### src/rtl/fft_result_reader.sv
// fft_result_reader: unloads the 8-point FFT working RAM in natural bin order
// onto a valid/ready stream carrying the bin index and a last-bin flag.
// A single fetch/present handshake per bin gives one sample every two cycles.
// Optional build macro FFT_READER_SCALE_EN: scale each captured part by
// 1/N_POINTS with round-half-up; undefined passes RAM data through unchanged.
module fft_result_reader #(
    parameter int N_POINTS = 8,
    parameter int ADDR_W   = 3,
    parameter int DATA_W   = 24
) (
    input  logic                     clk,
    input  logic                     rst,
    input  logic                     fft_done,
    output logic                     rd_en,
    output logic [ADDR_W-1:0]        read_addr,
    input  logic signed [DATA_W-1:0] ram_re,
    input  logic signed [DATA_W-1:0] ram_im,
    output logic signed [DATA_W-1:0] dout_re,
    output logic signed [DATA_W-1:0] dout_im,
    output logic [ADDR_W-1:0]        dout_index,
    output logic                     dout_valid,
    input  logic                     dout_ready,
    output logic                     dout_last,
    output logic                     busy,
    output logic                     unload_done,
    output logic                     overrun
);

    typedef enum logic [1:0] {
        ST_IDLE    = 2'd0,
        ST_FETCH   = 2'd1,
        ST_PRESENT = 2'd2
    } state_t;

    localparam logic [ADDR_W-1:0] LAST_ADDR = ADDR_W'(N_POINTS - 1);

    state_t                   state_r;
    logic signed [DATA_W-1:0] cap_re_s;
    logic signed [DATA_W-1:0] cap_im_s;
    logic                     handshake_s;

`ifdef FFT_READER_SCALE_EN
    localparam logic signed [DATA_W:0] ROUND_HALF = (DATA_W + 1)'(2 ** (ADDR_W - 1));

    // Divide by N_POINTS with round-half-up; one guard bit keeps the add from overflowing.
    function automatic logic signed [DATA_W-1:0] scale_part(input logic signed [DATA_W-1:0] x);
        logic signed [DATA_W:0] ext;
        logic signed [DATA_W:0] sum;
        logic signed [DATA_W:0] shifted;
        ext     = {x[DATA_W-1], x};
        sum     = ext + ROUND_HALF;
        shifted = sum >>> ADDR_W;
        return DATA_W'(shifted);
    endfunction

    assign cap_re_s = scale_part(ram_re);
    assign cap_im_s = scale_part(ram_im);
`else
    assign cap_re_s = ram_re;
    assign cap_im_s = ram_im;
`endif

    assign handshake_s = dout_valid & dout_ready;

    // Unload FSM: walks bins 0..N-1, one RAM fetch and one output handshake per bin.
    always_ff @(posedge clk or negedge rst) begin
        if (!rst) begin
            state_r     <= ST_IDLE;
            rd_en       <= 1'b0;
            read_addr   <= '0;
            dout_re     <= '0;
            dout_im     <= '0;
            dout_index  <= '0;
            dout_valid  <= 1'b0;
            dout_last   <= 1'b0;
            busy        <= 1'b0;
            unload_done <= 1'b0;
            overrun     <= 1'b0;
        end else begin
            unload_done <= 1'b0;

            // A completion pulse while an unload is active is dropped, never queued.
            if (fft_done && (state_r != ST_IDLE)) begin
                overrun <= 1'b1;
            end else begin
                overrun <= overrun;
            end

            case (state_r)
                ST_IDLE: begin
                    if (fft_done) begin
                        read_addr <= '0;
                        rd_en     <= 1'b1;
                        busy      <= 1'b1;
                        state_r   <= ST_FETCH;
                    end else begin
                        state_r   <= ST_IDLE;
                    end
                end

                ST_FETCH: begin
                    // RAM captured read_addr on the falling edge of this cycle.
                    dout_re    <= cap_re_s;
                    dout_im    <= cap_im_s;
                    dout_index <= read_addr;
                    dout_valid <= 1'b1;
                    dout_last  <= (read_addr == LAST_ADDR);
                    rd_en      <= 1'b0;
                    state_r    <= ST_PRESENT;
                end

                ST_PRESENT: begin
                    if (handshake_s && !dout_last) begin
                        dout_valid <= 1'b0;
                        read_addr  <= read_addr + ADDR_W'(1);
                        rd_en      <= 1'b1;
                        state_r    <= ST_FETCH;
                    end else if (handshake_s) begin
                        dout_valid  <= 1'b0;
                        dout_last   <= 1'b0;
                        unload_done <= 1'b1;
                        read_addr   <= '0;
                        busy        <= 1'b0;
                        state_r     <= ST_IDLE;
                    end else begin
                        state_r     <= ST_PRESENT;
                    end
                end

                default: begin
                    rd_en      <= 1'b0;
                    read_addr  <= '0;
                    dout_valid <= 1'b0;
                    dout_last  <= 1'b0;
                    busy       <= 1'b0;
                    state_r    <= ST_IDLE;
                end
            endcase
        end
    end

endmodule

### config.mk
export PLATFORM = ihp-sg13g2
export DESIGN_NAME = fft_result_reader
export DESIGN_NICKNAME = d
export VERILOG_FILES = /design/src/rtl/fft_result_reader.sv
export SDC_FILE = /design/constraint.sdc
export NUM_CORES = 1
export LEC_CHECK = 0
export BUFFER_PORTS_ARGS = -buffer_cell sg13g2_buf_2
export CAP_MARGIN = 20
export CORE_MARGIN = 24
export CORE_UTILIZATION = 44
export CTS_CLUSTER_SIZE = 7
export DETAILED_ROUTE_END_ITERATION = 10
export GPL_ROUTABILITY_DRIVEN = 0
export PLACE_DENSITY_LB_ADDON = 0.12
export SETUP_SLACK_MARGIN = 0.5
export SLEW_MARGIN = 10
export SYNTH_ARGS = -nofsm -noshare
export SYNTH_HDL_FRONTEND = slang
export SYNTH_SLANG_ARGS = --single-unit
### constraint.sdc
create_clock -name clk -period 0.8 [get_ports clk]
set_input_delay 0.04 -clock clk [delete_from_list [all_inputs] [get_ports clk]]
set_output_delay 0.04 -clock clk [all_outputs]
set_load 0.02 [all_outputs]
* After elaboration in Yosys (flattened, before gate mapping)
Cells that the tools add are included.
Word-level totals: output and inout port bits 60, register bits 62
Cells by class: bitwise gates (word level) 3, add/subtract/negate cells 1, reductions and logical operators 10, muxes and demuxes 20, equality and inequality tests 8
Operators by type and width (number):
- $mux 1 | 9
- $mux 3 | 3
- $pmux 1 s3 | 3
- $pmux 3 s3 | 1
- $ne 2x2->1 const B | 4
- $pmux 2 s3 | 1
- $reduce_and 3->1 | 2
- $mux 2 | 2
- $reduce_and 2->1 | 2
- $reduce_and 4->1 | 1
- $add 3x1->3 const B | 1
- $eq 3x3->1 const B | 1
- $ne 3x3->1 const B | 1
- $eq 2x1->1 const B | 1
- $eq 2x2->1 const B | 1
- $logic_and 1x1->1 | 2
- $logic_not 2->1 | 1
- $not 1->1 | 2
- $pmux 1 s2 | 1
- $reduce_bool 2->1 | 1
- $and 1x1->1 | 1
- $logic_not 1->1 | 1

* Depth between registers and ports, before layout
Gate-level depths: netlist of the first run.
word-level depth 4, depth in mapped cells 6, depth with buffers taken out 3

* Worst setup path after synthesis of the first run
No wires, ideal clock.
path type reg-to-reg, start point register dout_valid, end point register read_addr[2], arrival 740 ps, slack -56 ps, period minus slack after synthesis 856 ps, library setup time 116 ps, stages on the path, launching flop included 4, cell sequence dfrbpq_1 nand3b_1 nor4_1 or3_1
On the way: word-level cells in the longest chain between the ends 4, elaborated cells between the ends (all ways) 6
Ends and longest elaborated chain:
- from (decl) | line 21 | output logic dout_valid,
- from (signal assigned) | line 74 | dout_valid <= 1'b0;
- from (signal assigned) | line 106 | dout_valid <= 1'b1;
- from (signal assigned) | line 114 | dout_valid <= 1'b0;
- $and 1x1->1 * | line 63 | assign handshake_s = dout_valid & dout_ready;
- $logic_and 1x1->1 | line 113 | if (handshake_s && !dout_last) begin
- $ne 3x3->1 (no source line) / $mux 3 (equally long branches)
- $reduce_and 3->1 (no source line) / $pmux 3 s3 (equally long branches)
- to (signal assigned) | line 115 | read_addr <= read_addr + ADDR_W'(1);
- to (decl) | line 15 | output logic [ADDR_W-1:0] read_addr,
Mark *: on every way between the ends. The rest lies on a longest branch, timed or not. A chain may end at the register's enable or synchronous reset.

* Worst setup path in the final report of the first run
start point register state_r[0], end point register dout_re[11]
On the way: word-level cells in the longest chain between the ends 1
Ends and longest elaborated chain:
- from (decl) | line 37 | state_t state_r;
- from (signal assigned) | line 68 | state_r <= ST_IDLE;
- from (signal assigned) | line 95 | state_r <= ST_FETCH;
- from (signal assigned) | line 97 | state_r <= ST_IDLE;
- $eq 2x1->1 | line 89 | case (state_r)
- to (signal assigned) | line 103 | dout_re <= cap_re_s;
- to (decl) | line 18 | output logic signed [DATA_W-1:0] dout_re,
Every way passes these cells.

==> metrics.yaml, run 1 <==
ctsLongestPathBuffers: 2
drt-metal2-wl_um: 6615
reg2reg_depth: 4
postPlaceCellArea_um2: 5812
clock_latency_ns: 0.33
dr_total_vias: 2035
final.setup.worst_slack_ns: -0.06099
grt-busiest-layer: "Metal2"
ys_ff_latch: 62
outcome: "finished with violations"
grt_pass1_vias: 2277
synth_warnings: 1
place_ws_ns: -0.05939
rrSetupSlack_ns: -0.06
pin_count: 112
port_buffers: 111
wire_per_inst_um: 29.48
final_common_cell: "buf_8"
violations: "hold timing, fanout limit, setup timing"
required_ns: 1.01
die_x_um: 151.0
design_area_um2: 8054
coreArea_um2: 10100
netlist_instances: 164
tightestPinTransition_ns: 0.2247
fin_nets: 432
fin_hold_ws_ns: -0.09875
final_cell_mix: "buf_8, buf_1, dfrbpq_2"
min_from: "ram_re[8]"
clock_sinks: 62
cts_buffers: 17
drv_slew: 0
layout-drive-gt1-share: 0.5780
well_tap_count: 0
grt_max_degree: 17
die_y_um: 151.0
syn-cell-area_um2: 4672
p_leak_nw: 234.7
drtPass1Iterations: 4
min_delay_path_depth: 2
grt_overflow: 0
antenna_found_initial: 0
drcViolationCount: 0
cts_tree: "built"
rsz0062_at_grt: "yes"
r2r_end: "dout_re[11]"
crit_arrival_ns: 1.07
worst_setup_path_start_kind: "flop"
max_freq_ghz: 1.161
synth_fp_nets: 216
skew_ns: 0.004318
dpl.hpwl_um: 7916
grt_pass1_wl_um: 16680
dieArea_um2: 22810
ir_drop_v: 0.01029
antennaDiodeCount: 0
drv_fanout: 1
num_rows: 26
wl_metal4_um: 64
cp-end-kind: "flop"
p_per_area_nw_per_um2: 855.3
metal3_length_um: 4848
fin_crit_ns: 0.8610
holdPathEnd: "dout_re[8]"
hold_viol: 58
relSlewSlack: 0.9104
cts.htree.levels: 4
criticalPathCategory: "flop to flop"
antenna_left: 0
start_util: 0.4628
dr.first_iter.drc_count: 75
clkSlewWorstSetupHoldPaths_ns: 0.03
wl_um: 11530
areaGrowthSynthToFinish_pct: 72.39
critPathMaxFanout: 8
via_per_inst: 5.205
synth.avg_cell_area_um2: 28.49
fin_crit_sh: 1.076
r2r-start: "state_r[0]"
metal4_usage: 0
yosysSeqAreaShare: 0.6501
final-setup-viol-count: 51
min_path_type: "input pin to flop"
total_power_w: 0.006888
grtUsageTotal: 0.07035
metal3_usage: 0.1063
drv_cap: 0
ys_types: 23
grtUsagemetal2: 0.1842
cts-root-buf: "buf_4"
critical path: stages, from the launching register on:
cell      delay (ns)
dfrbpq_2        0.18
nor2b_2         0.17
buf_8           0.14
buf_2           0.10
mux2_1          0.15
sequential cells by signal, indices dropped and copies added (netlist names), 2 cells and up:
register and flops:
dout_im 24, dout_re 24, dout_index 3, read_addr 3, state_r 2
layout make-up:
cell class	instances	area [um2]
clock buffer	28	471.7
timing repair buffer	205	3019
inverter	4	21.77
clock inverter	2	10.89
fill	357	2041
sequential	62	3148
multi-input combinational	90	1383
report_power, final:
group	internal, W	switching (W)	total [W]
clock network	0.00166	0.000897	0.00256
registers	0.00416	0.00000131	0.00416
logic	0.0000884	0.0000733	0.000162
kinds of logic after synthesis:
| group | synth area share |
|---|---|
| compound gates | 0.03145 |
| flops | 0.6501 |
| mux | 0.1981 |
| buf+inv | 0.06835 |
| simple gates | 0.05204 |
synthesized netlist by cell type:
| cell type | n | area (um2) |
|---|---|---|
| dfrbpq_1 | 62 | 3037 |
| mux2_1 | 51 | 925.3 |
| o21ai_1 | 6 | 54.43 |
| buf_16 | 5 | 226.8 |
| inv_1 | 4 | 21.77 |
| nor4_1 | 4 | 43.55 |
| a21oi_1 | 3 | 27.22 |
| buf_8 | 3 | 70.76 |
| nand2_1 | 3 | 21.77 |
| nand3_1 | 3 | 27.22 |
| nor2_1 | 3 | 21.77 |
| a21o_1 | 2 | 25.40 |
| a221oi_1 | 2 | 29.03 |
| nand2b_1 | 2 | 18.14 |
| or2_1 | 2 | 18.14 |
| or3_1 | 2 | 25.40 |
| a22oi_1 | 1 | 10.85 |
| and2_1 | 1 | 9.072 |
| nand2b_2 | 1 | 14.52 |
| nand3b_1 | 1 | 12.70 |
| nor2b_1 | 1 | 9.072 |
| nor2b_2 | 1 | 12.70 |
| nor3_1 | 1 | 9.072 |
per-layer routing:
| layer | vias up | share of wire |
|---|---|---|
| Metal2 | 935 | 0.57 |
| Metal4 | 0 | 0.0056 |
| Metal1 | 1080 | - |
| Metal5 | - | 0 |
| Metal3 | 20 | 0.42 |
through the flow:
step	util	TNS, ns	hold slack (ns)	cells
3_3_place_gp	0.5757	-0.6506	0.2281	300
6_report	0.7978	-1.889	-0.09875	391
3_5_place_dp	0.5757	-1.193	0.2302	300
5_1_grt	0.7978	-3.850	-0.1305	391
2_1_floorplan	-	-1.247	0.1356	164
4_1_cts	0.7795	-1.899	-0.1110	373
worst max path at each step:
stage | start | end | slack, ns | cells past startpoint
after floorplan | state_r[0] | dout_index[2] | -0.03 | 5
after global placement | state_r[0] | dout_im[21] | -0.03 | 4
after detailed placement | state_r[0] | dout_im[20] | -0.06 | 4
after CTS | state_r[0] | dout_re[22] | -0.06 | 4
after global routing | state_r[0] | dout_index[0] | -0.10 | 4
final | state_r[0] | dout_re[11] | -0.06 | 4
what timing repair did:
item | CTS | global route
gates resized for setup | 142 | 9
pin swaps | 4 | 7
setup buffers | 43 | 18
setup endpoints to repair | 122 | 122
endpoints found under the hold margin | 60 | 59
(Power assumes the default switching activity.)
==> inputs of run 2 (changes only) <==
Settings changed: CORE_ASPECT_RATIO set to 0.8, SETUP_SLACK_MARGIN 0.5 to 0.1.
==> metrics.yaml, run 2 (synthesis results as in run 1) <==
antenna_left: 0  # unchanged
fin_crit_sh: 1.132  # +0.05574
tns_ns: -1.189  # +0.6997 ns
well_tap_count: 0  # unchanged
ir_drop_v: 0.01242  # +21%
hold_viol: 0  # -100%
dr_total_vias: 2206  # +8.4%
clock_latency_ns: 0.33  # about the same
p_leak_nw: 216.2  # -7.9%
drv_cap: 0  # unchanged
fin_crit_ns: 0.9056  # +0.04460 ns
worst-path-buf-inv: 3  # +1
die_x_um: 163.2  # +8.1%
p_per_area_nw_per_um2: 828.6  # -3.1%
start_util: 0.4665  # +0.003689
drv_slew: 0  # unchanged
tightestPinTransition_ns: 0.1841  # -0.04061 ns
critPathMaxFanout: 5  # -3
outcome: "finished with violations"
port_buffers: 111  # unchanged
fin_nets: 448  # +3.7%
min_path_type: "input pin to flop"
grt_pass1_wl_um: 17320  # +3.8%
path_cells: "buf_8, nand2b_2, buf_2, buf_8, nor3_2, a21o_1"
required_ns: 1.01  # about the same
grt_max_degree: 17  # unchanged
wl_um: 13340  # +16%
drtPass1Iterations: 4  # unchanged
reg_top3: "dout_im (24), dout_re (24)"
final_cell_mix: "buf_8, buf_2, dlygate4sd3_1"
grt_overflow: 0  # unchanged
pin_count: 112  # unchanged
grtUsageTotal: 0.07041  # about the same
antenna_found_initial: 0  # unchanged
dr.first_iter.drc_count: 165  # +120%
dieArea_um2: 22880  # +0.27%
fin_hold_ws_ns: 0.06948  # +0.1682 ns
via_per_inst: 5.407  # +3.9%
clkSlewWorstSetupHoldPaths_ns: 0.03  # about the same
worst_setup_path_start_kind: "flop"
coreArea_um2: 10020  # -0.79%
drcViolationCount: 0  # unchanged
areaGrowthSynthToFinish_pct: 83.22
seqCellArea_um2: 3126  # -0.69%
wire_per_inst_um: 32.70  # +11%
cts.htree.levels: 4  # unchanged
ctsLongestPathBuffers: 2  # unchanged
cpPeakStageDelay_ns: 0.19  # about the same
violations: "fanout limit, setup timing"
fillers: 291  # -18%
cts_tree: "built"
final.setup.worst_slack_ns: -0.1056  # -0.04460 ns
drv_fanout: 1  # unchanged
total_power_w: 0.007093  # +3.0%
relSlewSlack: 0.9266  # +0.01620
skew_ns: 0.003873  # -0.0004446 ns
cts_buffers: 17  # unchanged
final_util: 0.8547  # +0.05690
crit_top_cell: "buf_8"
num_rows: 23  # -12%
rsz0062_at_grt: "yes"
place_ws_ns: -0.07263  # -0.01324 ns
grt_pass1_vias: 2383  # +4.7%
antennaDiodeCount: 0  # unchanged
multi_input_area_um2: 1384  # +0.13%
dpl.hpwl_um: 7912  # about the same
layout-drive-gt1-share: 0.5417  # -0.03634
cp_slowest_cell: "dfrbpq_2"
final_common_cell: "buf_8"
max_freq_ghz: 1.104  # -4.9%
cts-root-buf: "buf_4"
clock_sinks: 62  # unchanged
final-setup-viol-count: 54  # +5.9%
cp-end-kind: "flop"
critical_path.top_delay_family: "buffers and inverters"
criticalPathCategory: "flop to flop"
die_y_um: 140.2  # -7.2%
crit_arrival_ns: 1.11  # +0.04 ns
run 2: changes by cell type in the layout (fill, tap and decap cells not counted):
cell | previous run | this run
buf_1 | 79 | 37
buf_16 | 8 | 6
a21oi_2 | 1 | 2
buf_8 | 84 | 83
dfrbpq_1 | 1 | 13
dfrbpq_2 | 61 | 49
a21oi_1 | 2 | 1
nor2_2 | 2 | 1
buf_4 | 2 | 3
nor2_1 | 1 | 2
buf_2 | 60 | 69
dlygate4sd3_1 | 0 | 52
run 2: path summary, 6_finish.rpt:
kind	from	to	slack [ns]	cells after the start
min	dout_ready	state_r[0]	0.07	4
min in group asynchronous	rst	dout_im[4]	0.31	2
min reg2reg	overrun	overrun	0.28	1
max	state_r[0]	read_addr[0]	-0.11	6
max in group asynchronous	rst	dout_last	0.18	4
max reg2reg	state_r[0]	read_addr[0]	-0.11	6
run 2: metrics by stage:
step                      std cells  instance area (um2)
after floorplan                 164                 4676
after global placement          303                 5821
after detailed placement        303                 5821
after CTS                       398                 7591
after global routing            408                 8560
final                           408                 8560
run 2: repair_timing:
item / CTS / global route
hold endpoints to repair: 54 / 0
setup buffers: 12 / 10
gates resized for setup: 38 / 103
pin swaps: 6 / 10
endpoints found under the setup margin: 65 / 113
hold buffers: 52 / 0
run 2: cell type report:
| class | count | area share |
|---|---|---|
| repair buffers | 221 | 0.4133 |
| clock inverters | 2 | 0.001272 |
| inverters | 4 | 0.002543 |
| multi-input cells | 90 | 0.1617 |
| flip-flops and latches | 62 | 0.3652 |
| clock buffers | 29 | 0.05596 |
run 2: power breakdown:
part / internal, W / switching [W]
Combinational: 0.000225 / 0.000106
Sequential: 0.00416 / 0.000000637
Clock: 0.00168 / 0.000924
Total: 0.00606 / 0.00103
run 2: layer usage:
layer   vias to the layer above  global-route usage  routed length (um)
Metal5                        -                   0                   0
Metal4                        0                   0                 240
Metal3                       27              0.1096                5163
Metal2                     1068              0.1795                7938
Metal1                     1111                   -                   -
run 2: worst min-delay path, stage by stage:
cell and delay [ns]:
buf_2 0.07, nand3b_1 0.05, buf_4 0.12, o21ai_1 0.08
==> inputs of run 3 (changes only) <==
Settings changed: PLACE_DENSITY set to 0.85, PLACE_DENSITY_LB_ADDON 0.12 to not set.
==> metrics.yaml, run 3 (synthesis results as in run 1) <==
critPathMaxFanout: 6  # +1
areaGrowthSynthToFinish_pct: 83.46
reg_top3: "dout_im (24), dout_re (24)"
postPlaceCellArea_um2: 5790  # -0.53%
cp-end-kind: "flop"
grt_pass1_vias: 2317  # -2.8%
fin_crit_sh: 1.121  # -0.01144
fin_crit_ns: 0.8964  # -0.009149 ns
relSlewSlack: 0.9096  # -0.01693
ctsLongestPathBuffers: 2  # unchanged
num_rows: 23  # unchanged
ir_drop_v: 0.02149  # +73%
crit_arrival_ns: 1.11  # about the same
p_per_area_nw_per_um2: 831.8  # +0.39%
well_tap_count: 0  # unchanged
dr.first_iter.drc_count: 203  # +23%
coreArea_um2: 10020  # unchanged
wl_um: 13830  # +3.6%
grtUsageTotal: 0.07419  # +0.003786
finalNonFillerCells: 405  # -0.74%
clock_latency_ns: 0.33  # about the same
drtPass1Iterations: 4  # unchanged
outcome: "finished with violations"
drt-metal2-wl_um: 7989  # +0.64%
antennaDiodeCount: 0  # unchanged
layout-drive-gt1-share: 0.5457  # +0.004012
clock_sinks: 62  # unchanged
final_util: 0.8558  # +0.001087
dpl.hpwl_um: 8155  # +3.1%
drcViolationCount: 0  # unchanged
port_buffers: 111  # unchanged
fin_nets: 445  # -0.67%
antenna_found_initial: 0  # unchanged
wire_per_inst_um: 34.14  # +4.4%
start_util: 0.4665  # unchanged
cts_tree: "built"
final_common_cell: "buf_8"
final_cell_mix: "buf_8, buf_2, dfrbpq_2"
criticalPathCategory: "flop to flop"
min_path_type: "input pin to flop"
cts.htree.levels: 4  # unchanged
p_leak_nw: 224.0  # +3.6%
grt_overflow: 0  # unchanged
grt_pass1_wl_um: 18100  # +4.5%
dieArea_um2: 22880  # unchanged
multi_input_area_um2: 1379  # -0.39%
r2r-start: "state_r[0]"
wl_metal4_um: 297  # +24%
max_freq_ghz: 1.116  # +1.0%
required_ns: 1.01  # about the same
fillers: 254  # -13%
worst_setup_path_start_kind: "flop"
seqCellArea_um2: 3135  # +0.29%
pin_count: 112  # unchanged
violations: "fanout limit, setup timing"
via_per_inst: 5.501  # +1.7%
reg2reg_depth: 5  # -1
skew_ns: 0.005217  # +0.001344 ns
crit_path_start: "state_r[0]"
dpl.cell_count: 302  # -0.33%
cts_buffers: 17  # unchanged
drv_fanout: 1  # unchanged
hold_viol: 0  # unchanged
rsz0062_at_grt: "yes"
fin_hold_ws_ns: 0.02896  # -0.04051 ns
final.setup.worst_slack_ns: -0.09643  # +0.009149 ns
crit_path_end: "dout_re[1]"
die_x_um: 163.2  # unchanged
final-setup-viol-count: 45  # -17%
tightestPinTransition_ns: 0.2266  # +0.04246 ns
cts-root-buf: "buf_4"
dr_total_vias: 2228  # +1.0%
drv_cap: 0  # unchanged
clkSlewWorstSetupHoldPaths_ns: 0.03  # about the same
rrSetupSlack_ns: -0.1  # about the same
die_y_um: 140.2  # unchanged
metal3_length_um: 5538  # +7.3%
drv_slew: 0  # unchanged
tns_ns: -2.337  # -1.148 ns
r2r_end: "dout_re[1]"
antenna_left: 0  # unchanged
design_area_um2: 8571  # +0.13%
grt_max_degree: 17  # unchanged
-- run 3: cell count changes in the layout (fill, tap and decap cells not counted), sizes merged --
cell,delta
buf,-2
dlygate4sd3,-1
-- run 3: worst max-delay path, stage by stage (launching register included) --
cell      delay (ns)
dfrbpq_2        0.20
nor2b_2         0.14
buf_2           0.10
buf_8           0.08
buf_1           0.09
mux2_1          0.17
-- run 3: per-layer routing --
metal,vias to the layer above,GRT usage,part of all wire
Metal1,1106,-,-
Metal3,68,0.1143,0.40
Metal4,0,0,0.021
Metal5,-,0,0
Metal2,1054,0.1906,0.58
-- run 3: worst min-delay path by stage --
stage / start / to / slack (ns) / depth (start not counted)
2_1_floorplan: rst / busy / 0.14 / 0
3_3_place_gp: ram_re[19] / dout_re[19] / 0.23 / 2
3_5_place_dp: ram_im[3] / dout_im[3] / 0.23 / 2
4_1_cts: dout_ready / rd_en / 0.005 / 4
5_1_grt: dout_ready / rd_en / 0.03 / 4
6_report: dout_ready / rd_en / 0.03 / 4
-- run 3: what timing repair did --
item | in CTS | in global routing
endpoints found under the setup margin | 66 | 119
endpoints found under the hold margin | 54 | 0
pin swaps | 13 | 6
gates resized for setup | 35 | 112
hold buffers | 51 | 0
setup buffers | 10 | 11
-- run 3: cell type report --
class	instances	area share
Multi-Input combinational cell	90	0.1609
Clock inverter	2	0.001270
Inverter	4	0.002540
Timing Repair Buffer	218	0.4136
Sequential cell	62	0.3658
Clock buffer	29	0.05588
-- run 3: through the flow --
step / setup slack, ns / total power [W]
3_3_place_gp: -0.01387 / 0.004339
5_1_grt: -0.1240 / 0.007327
4_1_cts: -0.03528 / 0.007090
3_5_place_dp: -0.03589 / 0.004345
2_1_floorplan: -0.02793 / 0.004197
6_report: -0.09643 / 0.007130
-- run 3: power breakdown --
part,internal (W),switching (W),total (W)
clock network,0.00168,0.000961,0.00264
registers,0.00416,0.00000129,0.00416
logic,0.000221,0.000107,0.000327
